**src/rtl/pc_fetch_unit_pkg.sv**
```systemverilog
// Shared core package.
// Contents:
//   - pc_state_e: fetch sequencer states.
//   - XLEN_DEFAULT: default datapath width.
//   - RESET_VECTOR_DEFAULT: default reset PC.
package rv_core_pkg;

    typedef enum logic [1:0] {
        IDLE  = 2'd0,
        ISSUE = 2'd1,
        HOLD  = 2'd2,
        KILL  = 2'd3
    } pc_state_e;

    localparam int          XLEN_DEFAULT         = 32;
    localparam logic [31:0] RESET_VECTOR_DEFAULT = 32'h0000_0000;

endpackage

```
**src/rtl/pc_fetch_unit_if.sv**
```systemverilog
// Instruction-memory fetch handshake (req/ack).
// Signals:
//   - fetch_req: request valid; driven by the fetch unit.
//   - fetch_addr: request address; driven by the fetch unit.
//   - fetch_ack: memory accepted the request; data returned this cycle.
//   - fetch_rdata: instruction word, valid with fetch_ack.
// Modports:
//   - master: the fetch unit.
//   - slave: the memory.
interface pc_fetch_unit_if #(
    parameter int XLEN = rv_core_pkg::XLEN_DEFAULT
);
    logic            fetch_req;
    logic [XLEN-1:0] fetch_addr;
    logic            fetch_ack;
    logic [31:0]     fetch_rdata;

    modport master (output fetch_req, fetch_addr, input fetch_ack, fetch_rdata);
    modport slave  (input fetch_req, fetch_addr, output fetch_ack, fetch_rdata);
endinterface

```
**src/rtl/pc_fetch_unit_redirect_sel.sv**
```systemverilog
// Combinational redirect selection. The module is named pc_redirect_sel.
// Function:
//   - Trap has priority over branch.
//   - The trap target is forced onto the alignment grid.
//   - A misaligned branch is dropped and flagged.
// Ports:
//   - branch_i, branch_target_i: branch request.
//   - trap_i, trap_target_i: trap request.
//   - redirect_o: the PC must be reloaded.
//   - target_o: the new PC.
//   - misalign_o: a branch was dropped for misalignment, with no trap present.
module pc_redirect_sel #(
    parameter int XLEN = rv_core_pkg::XLEN_DEFAULT,
    parameter int STEP = 4
) (
    input  logic            branch_i,
    input  logic [XLEN-1:0] branch_target_i,
    input  logic            trap_i,
    input  logic [XLEN-1:0] trap_target_i,
    output logic            redirect_o,
    output logic [XLEN-1:0] target_o,
    output logic            misalign_o
);
    localparam logic [XLEN-1:0] MASK = XLEN'(STEP - 1);

    logic aligned;

    assign aligned    = (branch_target_i & MASK) == '0;
    assign redirect_o = trap_i | (branch_i & aligned);
    assign target_o   = trap_i ? (trap_target_i & ~MASK) : branch_target_i;
    assign misalign_o = branch_i & ~aligned & ~trap_i;
endmodule

```
**src/rtl/pc_fetch_unit.sv**
```systemverilog
// Program counter and fetch sequencer for the IF stage.
// Function:
//   - Issues req/ack fetches to instruction memory.
//   - Applies stalls and trap/branch redirects.
//   - Drops responses made stale by a redirect.
// Ports:
//   - clk, rst_n: clock; asynchronous active-low reset.
//   - mem: fetch handshake, master side.
//   - stall_i: the downstream stage cannot accept.
//   - branch_i, branch_target_i: branch redirect request.
//   - trap_i, trap_target_i: trap redirect request.
//   - pc_o: next PC to be fetched.
//   - inst_valid_o, inst_o, inst_pc_o: delivered instruction (one-cycle pulse).
//   - misalign_o: one-cycle pulse when a branch was dropped.
//
// state | meaning
// IDLE  | first cycle after reset release, no request
// ISSUE | request for pc_o outstanding
// HOLD  | stalled, no request
// KILL  | stale request outstanding, its response will be dropped
module pc_fetch_unit
    import rv_core_pkg::*;
#(
    parameter int              XLEN         = XLEN_DEFAULT,
    parameter logic [XLEN-1:0] RESET_VECTOR = XLEN'(RESET_VECTOR_DEFAULT),
    parameter int              STEP         = 4
) (
    input  logic              clk,
    input  logic              rst_n,
    pc_fetch_unit_if.master   mem,
    input  logic              stall_i,
    input  logic              branch_i,
    input  logic [XLEN-1:0]   branch_target_i,
    input  logic              trap_i,
    input  logic [XLEN-1:0]   trap_target_i,
    output logic [XLEN-1:0]   pc_o,
    output logic              inst_valid_o,
    output logic [31:0]       inst_o,
    output logic [XLEN-1:0]   inst_pc_o,
    output logic              misalign_o
);
    pc_state_e       state_q, state_d;
    logic [XLEN-1:0] pc_q, pc_d;
    logic [XLEN-1:0] addr_q, addr_d;
    logic            req_q, req_d;
    logic [31:0]     inst_q, inst_d;
    logic [XLEN-1:0] inst_pc_q, inst_pc_d;
    logic            valid_q, valid_d;
    logic            misalign_q, misalign_d;

    logic            redirect;
    logic [XLEN-1:0] target;
    logic            sel_misalign;

    pc_redirect_sel #(.XLEN(XLEN), .STEP(STEP)) u_redirect_sel (
        .branch_i        (branch_i),
        .branch_target_i (branch_target_i),
        .trap_i          (trap_i),
        .trap_target_i   (trap_target_i),
        .redirect_o      (redirect),
        .target_o        (target),
        .misalign_o      (sel_misalign)
    );

    always_comb begin
        state_d    = state_q;
        pc_d       = pc_q;
        addr_d     = addr_q;
        inst_d     = inst_q;
        inst_pc_d  = inst_pc_q;
        valid_d    = 1'b0;
        misalign_d = sel_misalign;

        case (state_q)
            IDLE: begin
                if (redirect) pc_d = target;
                state_d = stall_i ? HOLD : ISSUE;
            end
            ISSUE: begin
                if (mem.fetch_ack) begin
                    if (redirect) begin
                        pc_d = target;
                    end else begin
                        valid_d   = 1'b1;
                        inst_d    = mem.fetch_rdata;
                        inst_pc_d = addr_q;
                        pc_d      = pc_q + XLEN'(STEP);
                    end
                    state_d = stall_i ? HOLD : ISSUE;
                end else if (redirect) begin
                    pc_d    = target;
                    state_d = KILL;
                end
            end
            HOLD: begin
                if (redirect) pc_d = target;
                if (!stall_i) state_d = ISSUE;
            end
            KILL: begin
                if (redirect) pc_d = target;
                if (mem.fetch_ack) state_d = stall_i ? HOLD : ISSUE;
            end
            default: state_d = IDLE;
        endcase

        // In ISSUE the address always tracks the PC; this covers both ISSUE
        // entry and a plain wait, where pc_d equals the held address.
        if (state_d == ISSUE) addr_d = pc_d;
        req_d = (state_d == ISSUE) || (state_d == KILL);
    end

    always_ff @(posedge clk or negedge rst_n) begin
        if (!rst_n) begin
            state_q    <= IDLE;
            pc_q       <= RESET_VECTOR;
            addr_q     <= RESET_VECTOR;
            req_q      <= 1'b0;
            inst_q     <= '0;
            inst_pc_q  <= '0;
            valid_q    <= 1'b0;
            misalign_q <= 1'b0;
        end else begin
            state_q    <= state_d;
            pc_q       <= pc_d;
            addr_q     <= addr_d;
            req_q      <= req_d;
            inst_q     <= inst_d;
            inst_pc_q  <= inst_pc_d;
            valid_q    <= valid_d;
            misalign_q <= misalign_d;
        end
    end

    assign mem.fetch_req  = req_q;
    assign mem.fetch_addr = addr_q;
    assign pc_o           = pc_q;
    assign inst_valid_o   = valid_q;
    assign inst_o         = inst_q;
    assign inst_pc_o      = inst_pc_q;
    assign misalign_o     = misalign_q;
endmodule

```
**src/flat_wrapper.sv**
```systemverilog
// flat-port wrapper written by rule: the top's interface ports become plain ports
module pc_fetch_unit_flat import rv_core_pkg::*;
#(
    parameter int              XLEN         = XLEN_DEFAULT,
    parameter logic [XLEN-1:0] RESET_VECTOR = XLEN'(RESET_VECTOR_DEFAULT),
    parameter int              STEP         = 4
)
  (clk, rst_n, stall_i, branch_i, branch_target_i, trap_i, trap_target_i, pc_o, inst_valid_o, inst_o, inst_pc_o, misalign_o, mem_fetch_req, mem_fetch_addr, mem_fetch_ack, mem_fetch_rdata);
  pc_fetch_unit_if #(.XLEN(XLEN)) mem_i ();
  input  logic clk;
  input  logic rst_n;
  input  logic stall_i;
  input  logic branch_i;
  input  logic [XLEN-1:0] branch_target_i;
  input  logic trap_i;
  input  logic [XLEN-1:0] trap_target_i;
  output logic [XLEN-1:0] pc_o;
  output logic inst_valid_o;
  output logic [31:0] inst_o;
  output logic [XLEN-1:0] inst_pc_o;
  output logic misalign_o;
  output wire logic [$bits(mem_i.fetch_req)-1:0] mem_fetch_req;
  output wire logic [$bits(mem_i.fetch_addr)-1:0] mem_fetch_addr;
  input wire logic [$bits(mem_i.fetch_ack)-1:0] mem_fetch_ack;
  input wire logic [$bits(mem_i.fetch_rdata)-1:0] mem_fetch_rdata;
  assign mem_fetch_req = mem_i.fetch_req;
  assign mem_fetch_addr = mem_i.fetch_addr;
  assign mem_i.fetch_ack = mem_fetch_ack;
  assign mem_i.fetch_rdata = mem_fetch_rdata;
  pc_fetch_unit #(.XLEN(XLEN), .RESET_VECTOR(RESET_VECTOR), .STEP(STEP)) u_core (.clk(clk), .rst_n(rst_n), .mem(mem_i), .stall_i(stall_i), .branch_i(branch_i), .branch_target_i(branch_target_i), .trap_i(trap_i), .trap_target_i(trap_target_i), .pc_o(pc_o), .inst_valid_o(inst_valid_o), .inst_o(inst_o), .inst_pc_o(inst_pc_o), .misalign_o(misalign_o));
endmodule
```
**config.mk**
```make
export PLATFORM = asap7
export DESIGN_NAME = pc_fetch_unit_flat
export DESIGN_NICKNAME = d
export VERILOG_FILES = /design/src/rtl/pc_fetch_unit_pkg.sv /design/src/rtl/pc_fetch_unit_if.sv /design/src/rtl/pc_fetch_unit_redirect_sel.sv /design/src/rtl/pc_fetch_unit.sv /design/src/flat_wrapper.sv
export SDC_FILE = /design/constraint.sdc
export NUM_CORES = 1
export LEC_CHECK = 0
export BUFFER_PORTS_ARGS = -buffer_cell BUFx4_ASAP7_75t_R
export CAP_MARGIN = 30
export CORE_MARGIN = 1
export CORE_UTILIZATION = 30
export CORNER = TC
export DETAILED_ROUTE_END_ITERATION = 10
export GPL_ROUTABILITY_DRIVEN = 1
export PLACE_DENSITY = 0.52
export SLEW_MARGIN = 0
export SYNTH_ARGS = -nofsm -noshare
export SYNTH_HDL_FRONTEND = slang
export SYNTH_SLANG_ARGS = --single-unit
```
**constraint.sdc**
```tcl
# times in ps, capacitances in fF
create_clock -name clk -period 490 [get_ports clk]
set_input_delay 49 -clock clk [delete_from_list [all_inputs] [get_ports clk]]
set_output_delay 49 -clock clk [all_outputs]
set_load 5 [all_outputs]
```
==> metrics.csv, run 1 <==
metric,value,unit
status,completed,
die-area,432,µm²
cts_buffers,17,
synthToLayoutAreaGrowth,35.0,%
synthDominantCellAreaShare,47.3,%
grt_busiest_layer,M2,
cp_data_arrival_time,437,ps
yosysSeqAreaShare,47.3,%
p_comb_share,41.3,%
drv_slew,0,
ys_ff_latch,132,
p_sw,444,µW
syn_avg_cell_area,0.136,µm²
gp_congestion,0.551,
powerDensity,8610,nW/µm²
drc,0,
drt_iter0_drc,232,
worst_pin_slew,212,ps
synth_cell_types,31,
swShare,36.1,%
min_period,361,ps
io_pins,233,
row_count,69,
wl_per_cell,2.22,µm
yosys_warnings,1,
p_leak,0.104,µW
nNetsFinal,1239,
chipWidth,20.8,µm
final_core_util,40.9,%
clockRootBuffer,BUFx4,
path_class,reg2reg,
drive_above_1_share,40.8,%
m4_usage,3.20,%
cts_setup_buffers,0,
yosys-top-cells-area,"DFFASRHQNx1 (47%), AO21x1 (8.9%), INVx1 (5.9%)",
tritoncts,done,
core_area,349,µm²
hold_path_class,in2reg,
finalSetupViolations,0,
fin_setup_tns,0,ps
cp.required,566,ps
clock_path_buffers,2,
worstSkewPairLatency,84,ps
grt_use_m3,14.2,%
grt_util_m2,19.9,%
die_h,20.8,µm
post_cts_resized,0,
first_global_vias,7499,
peakVddDrop,0.00234,V
vias,8286,
via_per_inst,6.43,
dp_hpwl,2.08,mm
wl,2.86,mm
cp-end-kind,flop,
synth_area_leader_cell,DFFASRHQNx1,
diodes,0,
fin_crit_sh,73.7,%
cts_max_level,4,
grt_usage,7.95,%
final-hold-violation-count,0,
drv_cap,0,
pwr-share-clk,25.8,%
clkSinkCount,132,
io_buffers,230,
grt_pass1_wl,4.27,mm
relSlewSlack,33.6,%
postRouteAntennaNets,0,
clock.fmax,2770,MHz
rsz0062_at_grt,no,
grt.overflow.total,0,
netlist_instances,777,
critPathLaunchType,flop,
syn_area,106,µm²
start_util,30.3,%
fin_skew,5.94,ps
share_seq_of_total_power,32.9,%
critPathMaxFanout,10,
p_int,786,µW
dr.pass1.iters,4,
grt_start_max_net_pins,87,
path_clk_slew,16,ps
## metal layers
layer / vias up / wire, µm
M5: 0 / 85
M1: 3149 / -
M6: 0 / 0
M3: 500 / 1260
M7: - / 0
M4: 110 / 289
M2: 4527 / 1220
## worst paths after layout
| kind | from | to | slack, ps | cells past startpoint |
|---|---|---|---|---|
| setup reg to reg | u_core.pc_o[9] | u_core.pc_o[29] | 129 | 5 |
| setup / recovery | u_core.pc_o[9] | u_core.pc_o[29] | 129 | 5 |
| min in group asynchronous | rst_n | u_core.inst_pc_o[6] | 6 | 2 |
| hold / removal | mem_fetch_rdata[4] | u_core.inst_o[4] | 5 | 3 |
| max in group asynchronous | rst_n | u_core.inst_pc_o[23] | 336 | 3 |
| hold reg to reg | u_core.mem.fetch_addr[8] | u_core.mem.fetch_addr[8] | 58 | 1 |
## cells by family after synthesis
logic type / count (synthesis) / share of synthesized area (%)
other: 1 / 0.0413
AND/OR/NAND/NOR: 215 / 18.8
AO/OA/AOI/OAI: 219 / 22.0
flip-flops: 132 / 47.3
buffers and inverters: 196 / 9.75
XOR/XNOR: 14 / 2.12
## final cells by class
class / count / area, µm²
Fill cell: 1867 / 206
Sequential cell: 132 / 50.0
Multi-Input combinational cell: 448 / 45.4
Timing Repair Buffer: 263 / 26.3
Inverter: 143 / 6.27
Tie cell: 132 / 5.77
Clock buffer: 21 / 4.10
Tap cell: 138 / 4.02
Clock inverter: 11 / 0.904
## worst max-delay path: stages, from the launching register on
cell and delay (ps):
DFFASRHQNx1 71, OR4x1 70, OR3x1 63, OR4x2 65, OR4x1 41, OA211x2 38
## cells in the final DEF (no fill, tap or decap), types with 19 or more instances in the layout
master / netlist / routed
AND2x2: 60 / 60
INVx1: 143 / 142
BUFx2: 47 / 23
DFFASRHQNx1: 132 / 132
OA21x2: 57 / 57
NAND2x1: 30 / 30
OR3x1: 29 / 29
TIEHIx1: 1 / 132
OR4x1: 19 / 19
BUFx4: 0 / 231
AND3x1: 39 / 39
AO21x1: 108 / 108
## flip-flops by register name, summed over array words and instances, names as in the netlist
name                   count
u_core.inst_pc_o          32
u_core.state_q             1
u_core.inst_o             32
u_core.misalign_o          1
u_core.mem.fetch_addr     32
u_core.mem.fetch_req       1
u_core.inst_valid_o        1
u_core.pc_o               32
## power groups by stage
stage	Combinational [µW]	Sequential [µW]	Clock [µW]
3_5_place_dp	508	411	0
2_1_floorplan	333	404	0
4_1_cts	511	405	323
6_report	508	405	317
5_1_grt	530	409	333
3_3_place_gp	508	411	0
## synthesized netlist by cell type, drive strengths merged
cell type  number
AOI21           6
AO31            8
AND3           39
OAI21          12
OR4            22
AOI22           2
AOI221          4
OR5            10
BUF            53
AO211           3
AND5            2
AND2           60
OA21           57
OR3            29
NOR2            6
DFFASRHQN     132
AND4            2
AO22            1
XNOR2          14
OA211          17
AO21          108
OR2            11
TIEHI           1
NAND2          30
AO221           1
INV           143
NOR3            4
## repair_timing
| item | 4_1_cts | 5_1_grt |
|---|---|---|
| endpoints found under the setup margin | 0 | 0 |
| hold buffers | 6 | 17 |
| endpoints found under the hold margin | 18 | 16 |
## through the flow
stage                     area, µm²  worst slack, ps  instances  hold slack (ps)  power, µW
after floorplan                 112              162        908             27.8        737
after global placement          136              135       1233             58.8        918
after detailed placement        136              133       1233             59.2        919
after CTS                       142              131       1271          0.00946       1240
after global routing            143              119       1288           0.0675       1270
final                           143              129       1288             5.00       1230
No activity file was read; power rests on OpenSTA's default activity.
==> run 2, diff against run 1 <==
--- a/config.mk
+++ b/config.mk
@@ -12,7 +12,7 @@
 export CORNER = TC
 export DETAILED_ROUTE_END_ITERATION = 10
 export GPL_ROUTABILITY_DRIVEN = 1
-export PLACE_DENSITY = 0.52
+export PLACE_DENSITY = 0.54
 export SLEW_MARGIN = 0
 export SYNTH_ARGS = -nofsm -noshare
 export SYNTH_HDL_FRONTEND = slang
==> constraint.sdc (replaced) <==
# times in ps, capacitances in fF
create_clock -name clk -period 330 [get_ports clk]
set_input_delay 33 -clock clk [delete_from_list [all_inputs] [get_ports clk]]
set_output_delay 33 -clock clk [all_outputs]
set_load 5 [all_outputs]
==> run 2 against run 1 <==
Compared with the run above: hold slack improved by 0.37 ps; utilization increased by 1.8 points; non-clock buffer count increased by 70; register-to-register slack got worse by 110 ps; sequential share of layout area decreased by 1.4 points; critical path type unchanged; sequential power increased by 46%; sequential cell count unchanged; first-iteration DRC count decreased by 21%; combinational power increased by 56%; critical endpoint unchanged; clock power increased by 55%; global-route usage increased by 0.26 points; via count increased by 5.1%.
==> metrics.csv, run 2 (synthesis results as in run 1) <==
metric,value,unit,change
chipWidth,20.8,µm,unchanged
clock.fmax,3170,MHz,+15%
grt.overflow.total,0,,unchanged
path_buf_inv,0,,unchanged
wl,2.94,mm,+2.8%
wl_m3,1.29,mm,+2.4%
min_path_cells,4,,+1
m2Wirelength,1.24,mm,+1.4%
worst-r2r-cell-count,5,,unchanged
powerDensity,12600,nW/µm²,+46%
row_count,69,,unchanged
grt_start_max_net_pins,53,,-39%
fin_skew,5.56,ps,-0.380 ps
cp_slowest_stage_delay,65,ps,-6 ps
rsz0062_at_grt,no,,
drv_slew,0,,unchanged
critPathMaxFanout,10,,unchanged
drv_cap,0,,unchanged
fin_setup_tns,0,ps,unchanged
worst_pin_slew,241,ps,+28.5 ps
min_period,315,ps,-46.3 ps
fin_crit_sh,95.5,%,+22 points
p_leak,0.112,µW,+7.6%
r2r_end,u_core.pc_o[29],,
min_to,u_core.inst_o[28],,
final_common_cell,BUFx4,,
crit_family,simple AND/OR/NAND/NOR gates,,
fin_hold_ws,5.37,ps,+0.366 ps
first_global_vias,7986,,+6.5%
peakVddDrop,0.00339,V,+45%
wl_per_cell,2.17,µm,-2.4%
postRouteAntennaNets,0,,unchanged
nNetsFinal,1309,,+5.6%
die-area,432,µm²,unchanged
wl_m4,307,µm,+6.2%
cts_max_level,4,,unchanged
via_per_inst,6.42,,-0.24%
grt_pass1_wl,4.44,mm,+4.0%
dp_hpwl,2.18,mm,+5.1%
io_buffers,230,,unchanged
core_area,349,µm²,unchanged
clkSinkCount,132,,unchanged
nFillCells,1800,,-3.6%
worstSkewPairLatency,84,ps,about the same
start_util,30.3,%,unchanged
clock_path_buffers,2,,unchanged
cp.required,407,ps,-159 ps
grt_usage,8.21,%,+0.26 points
cp-end-kind,flop,,
crit_chain,OR4x1 -> OR3x1 -> OR4x2 -> OR4x1 -> OA211x2,,
final_cell_mix,"BUFx4 (231), INVx1 (142), DFFASRHQNx1 (132), TIEHIx1 (132), AO21x1 (108)",,
tritoncts,done,,
path_clk_slew,16,ps,about the same
ff2ff_setup_slack,15,ps,-114 ps
status,completed,,
vias,8709,,+5.1%
cpMostUsedCell,OR4x1,,
hold_path_class,in2reg,,
gp_congestion,0.547,,-0.71%
final-hold-violation-count,0,,unchanged
io_pins,233,,unchanged
cts_buffers,17,,unchanged
post_cts_resized,0,,unchanged
hp-start,mem_fetch_rdata[28],,
relSlewSlack,24.7,%,-8.9 points
drive_above_1_share,44.1,%,+3.4 points
r2r_start,u_core.pc_o[7],,
cp_data_arrival_time,392,ps,-45 ps
path_class,reg2reg,,
clockRootBuffer,BUFx4,,
diodes,0,,unchanged
critPathLaunchType,flop,,
dr.pass1.iters,5,,+1
synthToLayoutAreaGrowth,40.8,%,
ff_latch_area,50.0,µm²,unchanged
drc,0,,unchanged
drt_iter0_drc,184,,-21%
multi_input_area,45.4,µm²,unchanged
finalSetupViolations,0,,unchanged
die_h,20.8,µm,unchanged
slowest_stage,OR4x2,,
-- run 2: cell count changes in the layout (fill, tap and decap cells not counted), sizes merged --
| cell | delta |
|---|---|
| BUF | +74 |
| INV | -5 |
-- run 2: metrics by stage --
step                      total power [µW]  setup WS, ps  utilization, %  std cells  area, µm²
after CTS                             1890          9.58            42.6       1354        149
after global placement                1380          14.8            40.0       1269        139
after detailed placement              1380          14.3            40.0       1269        139
after global routing                  1940          6.11            42.7       1357        149
final                                 1870          14.9            42.7       1357        149
after floorplan                       1090          1.84               -        908        112
-- run 2: per-layer routing --
metal / GRT usage, % / up-vias / share of wire, %
M1: - / 3288 / -
M4: 3.22 / 119 / 10
M5: 2.16 / 4 / 3.3
M6: 0 / 0 / 0.10
M7: 0 / - / 0
M2: 20.3 / 4779 / 42
M3: 14.8 / 519 / 44
-- run 2: where the power goes --
group	switching [µW]	internal, µW	total [µW]
clock network	192	299	492
logic	420	370	790
registers	44.5	547	592
total	657	1220	1870
-- run 2: repair_timing --
action / in CTS / in global routing
endpoints found under the setup margin: 0 / 1
hold endpoints to repair: 86 / 1
setup buffers: 0 / 2
hold buffers: 54 / 1
-- run 2: tightest hold or removal path, stage by stage --
cell	delay, ps
BUFx2	15
BUFx4	24
AND3x1	14
AO21x1	17
-- run 2: how the worst max path moves through the flow --
stage | startpoint | end | cells past startpoint
2_1_floorplan | u_core.pc_o[12] | u_core.pc_o[29] | 6
3_3_place_gp | u_core.mem.fetch_req | u_core.mem.fetch_addr[12] | 6
3_5_place_dp | u_core.mem.fetch_req | u_core.mem.fetch_addr[12] | 6
4_1_cts | u_core.mem.fetch_req | u_core.mem.fetch_addr[12] | 6
5_1_grt | u_core.pc_o[7] | u_core.pc_o[29] | 5
6_report | u_core.pc_o[7] | u_core.pc_o[29] | 5
-- run 2: cell type report --
type / instances / area share [%]
tie: 132 / 3.88
clock inverter: 6 / 0.313
clock buffer: 25 / 3.19
timing repair buffer: 333 / 21.6
sequential: 132 / 33.6
multi-input combinational: 448 / 30.5
tap: 138 / 2.70
inverter: 143 / 4.21
==> run 3, diff against run 2 <==
--- a/config.mk
+++ b/config.mk
@@ -5,6 +5,7 @@
 export SDC_FILE = /design/constraint.sdc
 export NUM_CORES = 1
 export LEC_CHECK = 0
+export ABC_AREA = 1
 export BUFFER_PORTS_ARGS = -buffer_cell BUFx4_ASAP7_75t_R
 export CAP_MARGIN = 30
 export CORE_MARGIN = 1
==> run 3 against run 2 <==
Compared with the run above: sequential cell count did not move; register-to-register slack improved by 9 ps; combinational power fell by 3.9%; synthesized cell count fell by 0.77%; hold slack improved by 0.45 ps; power fell by 1.0%; non-clock buffer count fell by 3; global-route usage fell by 0.71 points.
==> metrics.csv, run 3 <==
metric,value,unit,change
r2r_start,u_core.pc_o[2],,
dp_hpwl,1.99,mm,-8.7%
cp-end-kind,flop,,
critPathLaunch,u_core.pc_o[2],,
worst-r2r-cell-count,8,,+3
tritoncts,done,,
fin_crit_sh,92.8,%,-2.7 points
clkSinkCount,132,,unchanged
critPathCapture,u_core.mem.fetch_addr[25],,
synthDominantCellAreaShare,48.1,%,+0.86 points
yosys-top-cells-area,"DFFASRHQNx1 (48%), NOR2x1 (12%), AO21x1 (9.3%)",,
p_leak,0.105,µW,-6.5%
worst_pin_slew,244,ps,+2.79 ps
drc,0,,unchanged
row_count,68,,-1.4%
grt_pass1_wl,4.00,mm,-9.8%
synth_cell_types,32,,+3.2%
min_period,306,ps,-8.93 ps
final-hold-violation-count,0,,unchanged
grt_start_max_net_pins,53,,unchanged
cts_buffers,17,,unchanged
via_per_inst,5.71,,-11%
syn_avg_cell_area,0.135,µm²,-1.0%
grt_usage,7.49,%,-0.71 points
chipWidth,20.6,µm,-0.81%
post-place-ws,24.6,ps,+10.3 ps
synth_area_leader_cell,DFFASRHQNx1,,
drv_slew,0,,unchanged
final_core_util,43.4,%,+0.72 points
netlist_instances,771,,-0.77%
cts_setup_buffers,0,,unchanged
drive_above_1_share,37.9,%,-6.3 points
clock.fmax,3270,MHz,+2.9%
yosys_warnings,1,,unchanged
io_buffers,230,,unchanged
clock_path_buffers,2,,unchanged
critPathMaxFanout,7,,-3
peakVddDrop,0.00376,V,+11%
final_cell_mix,"BUFx4 (231), INVx1 (157), NOR2x1 (137)",,
dr.pass1.iters,3,,-2
yosysSeqAreaShare,48.1,%,+0.86 points
io_pins,233,,unchanged
critPathLaunchType,flop,,
first_global_vias,7439,,-6.8%
drv_cap,0,,unchanged
final_common_cell,BUFx4,,
relSlewSlack,23.8,%,-0.87 points
cp.required,395,ps,-12 ps
powerDensity,12500,nW/µm²,-0.40%
wl,2.58,mm,-12%
nFillCells,1774,,-1.4%
status,completed,,
fin_ws,23.8,ps,+8.93 ps
synthFlopType,DFFASRHQNx1,,
slowest_stage,DFFASRHQNx1,,
nNetsFinal,1320,,+0.84%
start_util,30.5,%,+0.16 points
crit_chain,NOR2x2 -> NAND2x2 -> NOR2x2 -> NAND3x2 -> NOR3x1 -> XOR2x2 -> AOI21x1 -> AOI21x1,,
synthToLayoutAreaGrowth,42.4,%,
ff2ff_setup_slack,24,ps,+9 ps
postRouteAntennaNets,0,,unchanged
cp_slowest_stage_delay,73,ps,+8 ps
syn_area,104,µm²,-1.8%
diodes,0,,unchanged
worstSkewPairLatency,85,ps,about the same
ys_ff_latch,132,,unchanged
fin_hold_ws,5.82,ps,+0.450 ps
core_area,341,µm²,-2.3%
die-area,425,µm²,-1.6%
wl_per_cell,1.89,µm,-13%
cp_data_arrival_time,371,ps,-21 ps
drt_iter0_drc,114,,-38%
ys_async_sr_fraction,100,%,unchanged
gp_congestion,0.556,,+1.6%
cts_max_level,4,,unchanged
fin_skew,5.60,ps,+0.0396 ps
grt.overflow.total,0,,unchanged
r2r_end,u_core.mem.fetch_addr[25],,
path_clk_slew,16,ps,about the same
path_class,reg2reg,,
rsz0062_at_grt,no,,
fin_setup_tns,0,ps,unchanged
yosysMostFrequentCell,INVx1,,
finalSetupViolations,0,,unchanged
die_h,20.6,µm,-0.81%
vias,7807,,-10%
yosys-top-cells-count,"INVx1 (157), NOR2x1 (137), DFFASRHQNx1 (132)",,
hold_path_class,in2async,,
clockRootBuffer,BUFx4,,
[run 3: cell types whose count changed after synthesis, moves of 15 or more]
cell,previous run,this run
BUFx2,47,21
XOR2x2,0,15
OR3x1,29,2
AND3x1,39,9
AND2x2,60,32
AOI21x1,6,35
OR4x1,19,0
OA21x2,57,1
NOR2x1,6,137
[run 3: how the worst min path moves through the flow]
stage	from	endpoint	slack [ps]	depth (start not counted)
4_1_cts	branch_target_i[9]	u_core.pc_o[9]	0.1	3
5_1_grt	branch_target_i[16]	u_core.pc_o[16]	1	4
3_3_place_gp	stall_i	u_core.mem.fetch_req	59	2
3_5_place_dp	stall_i	u_core.mem.fetch_req	59	2
6_report	rst_n	u_core.mem.fetch_addr[23]	6	4
2_1_floorplan	rst_n	u_core.inst_o[0]	12	0
[run 3: critical path: cells and delay by family, from the launching register on]
family,cells,cell delay (ps)
compound gates,2,28
flops,1,73
simple gates,5,141
xor+xnor,1,39
[run 3: power by group]
part | leakage, µW | switching (µW) | internal [µW]
Clock | 0.00729 | 217 | 267
Sequential | 0.0227 | 74.1 | 537
Combinational | 0.0748 | 412 | 346
Total | 0.105 | 703 | 1150
[run 3: logic make-up (layout without fill, tap and decap cells)]
kind of cell / Yosys count / after routing / synth area share (%)
AND/OR/NAND/NOR: 246 / 246 / 22.7
AO/OA/AOI/OAI: 172 / 172 / 16.2
XOR/XNOR: 19 / 19 / 2.99
buffers and inverters: 201 / 530 / 9.93
flip-flops: 132 / 132 / 48.1
other: 1 / 132 / 0.0421
[run 3: area by class of cell]
cell class | count | area [µm²] | share of cell area (%)
clock buffer | 20 | 3.95 | 2.67
clock inverter | 12 | 1.37 | 0.926
inverter | 168 | 7.54 | 5.09
multi-input combinational | 437 | 43.5 | 29.4
sequential | 132 | 50.0 | 33.8
tap | 136 | 3.97 | 2.68
tie | 132 | 5.77 | 3.90
timing repair buffer | 330 | 31.8 | 21.5
[run 3: per-layer routing]
layer	vias to the layer above	wire, µm	global-route usage (%)	part of all wire (%)
M1	3096	-	-	-
M2	4174	1100	17.7	43
M3	404	1170	14.0	45
M4	133	215	2.97	8.3
M5	0	96	2.19	3.7
M6	0	0	0	0
M7	-	0	0	0
[run 3: through the flow]
stage / instance area [µm²] / power [µW] / std cells
after detailed placement: 137 / 1370 / 1259
final: 148 / 1850 / 1367
after floorplan: 110 / 1100 / 902
after CTS: 148 / 1870 / 1365
after global placement: 137 / 1370 / 1259
after global routing: 148 / 1920 / 1367
[run 3: timing repair]
action	CTS	global route
endpoints found under the setup margin	0	0
gates resized for setup	0	0
hold endpoints to repair	88	2
hold buffers	74	2
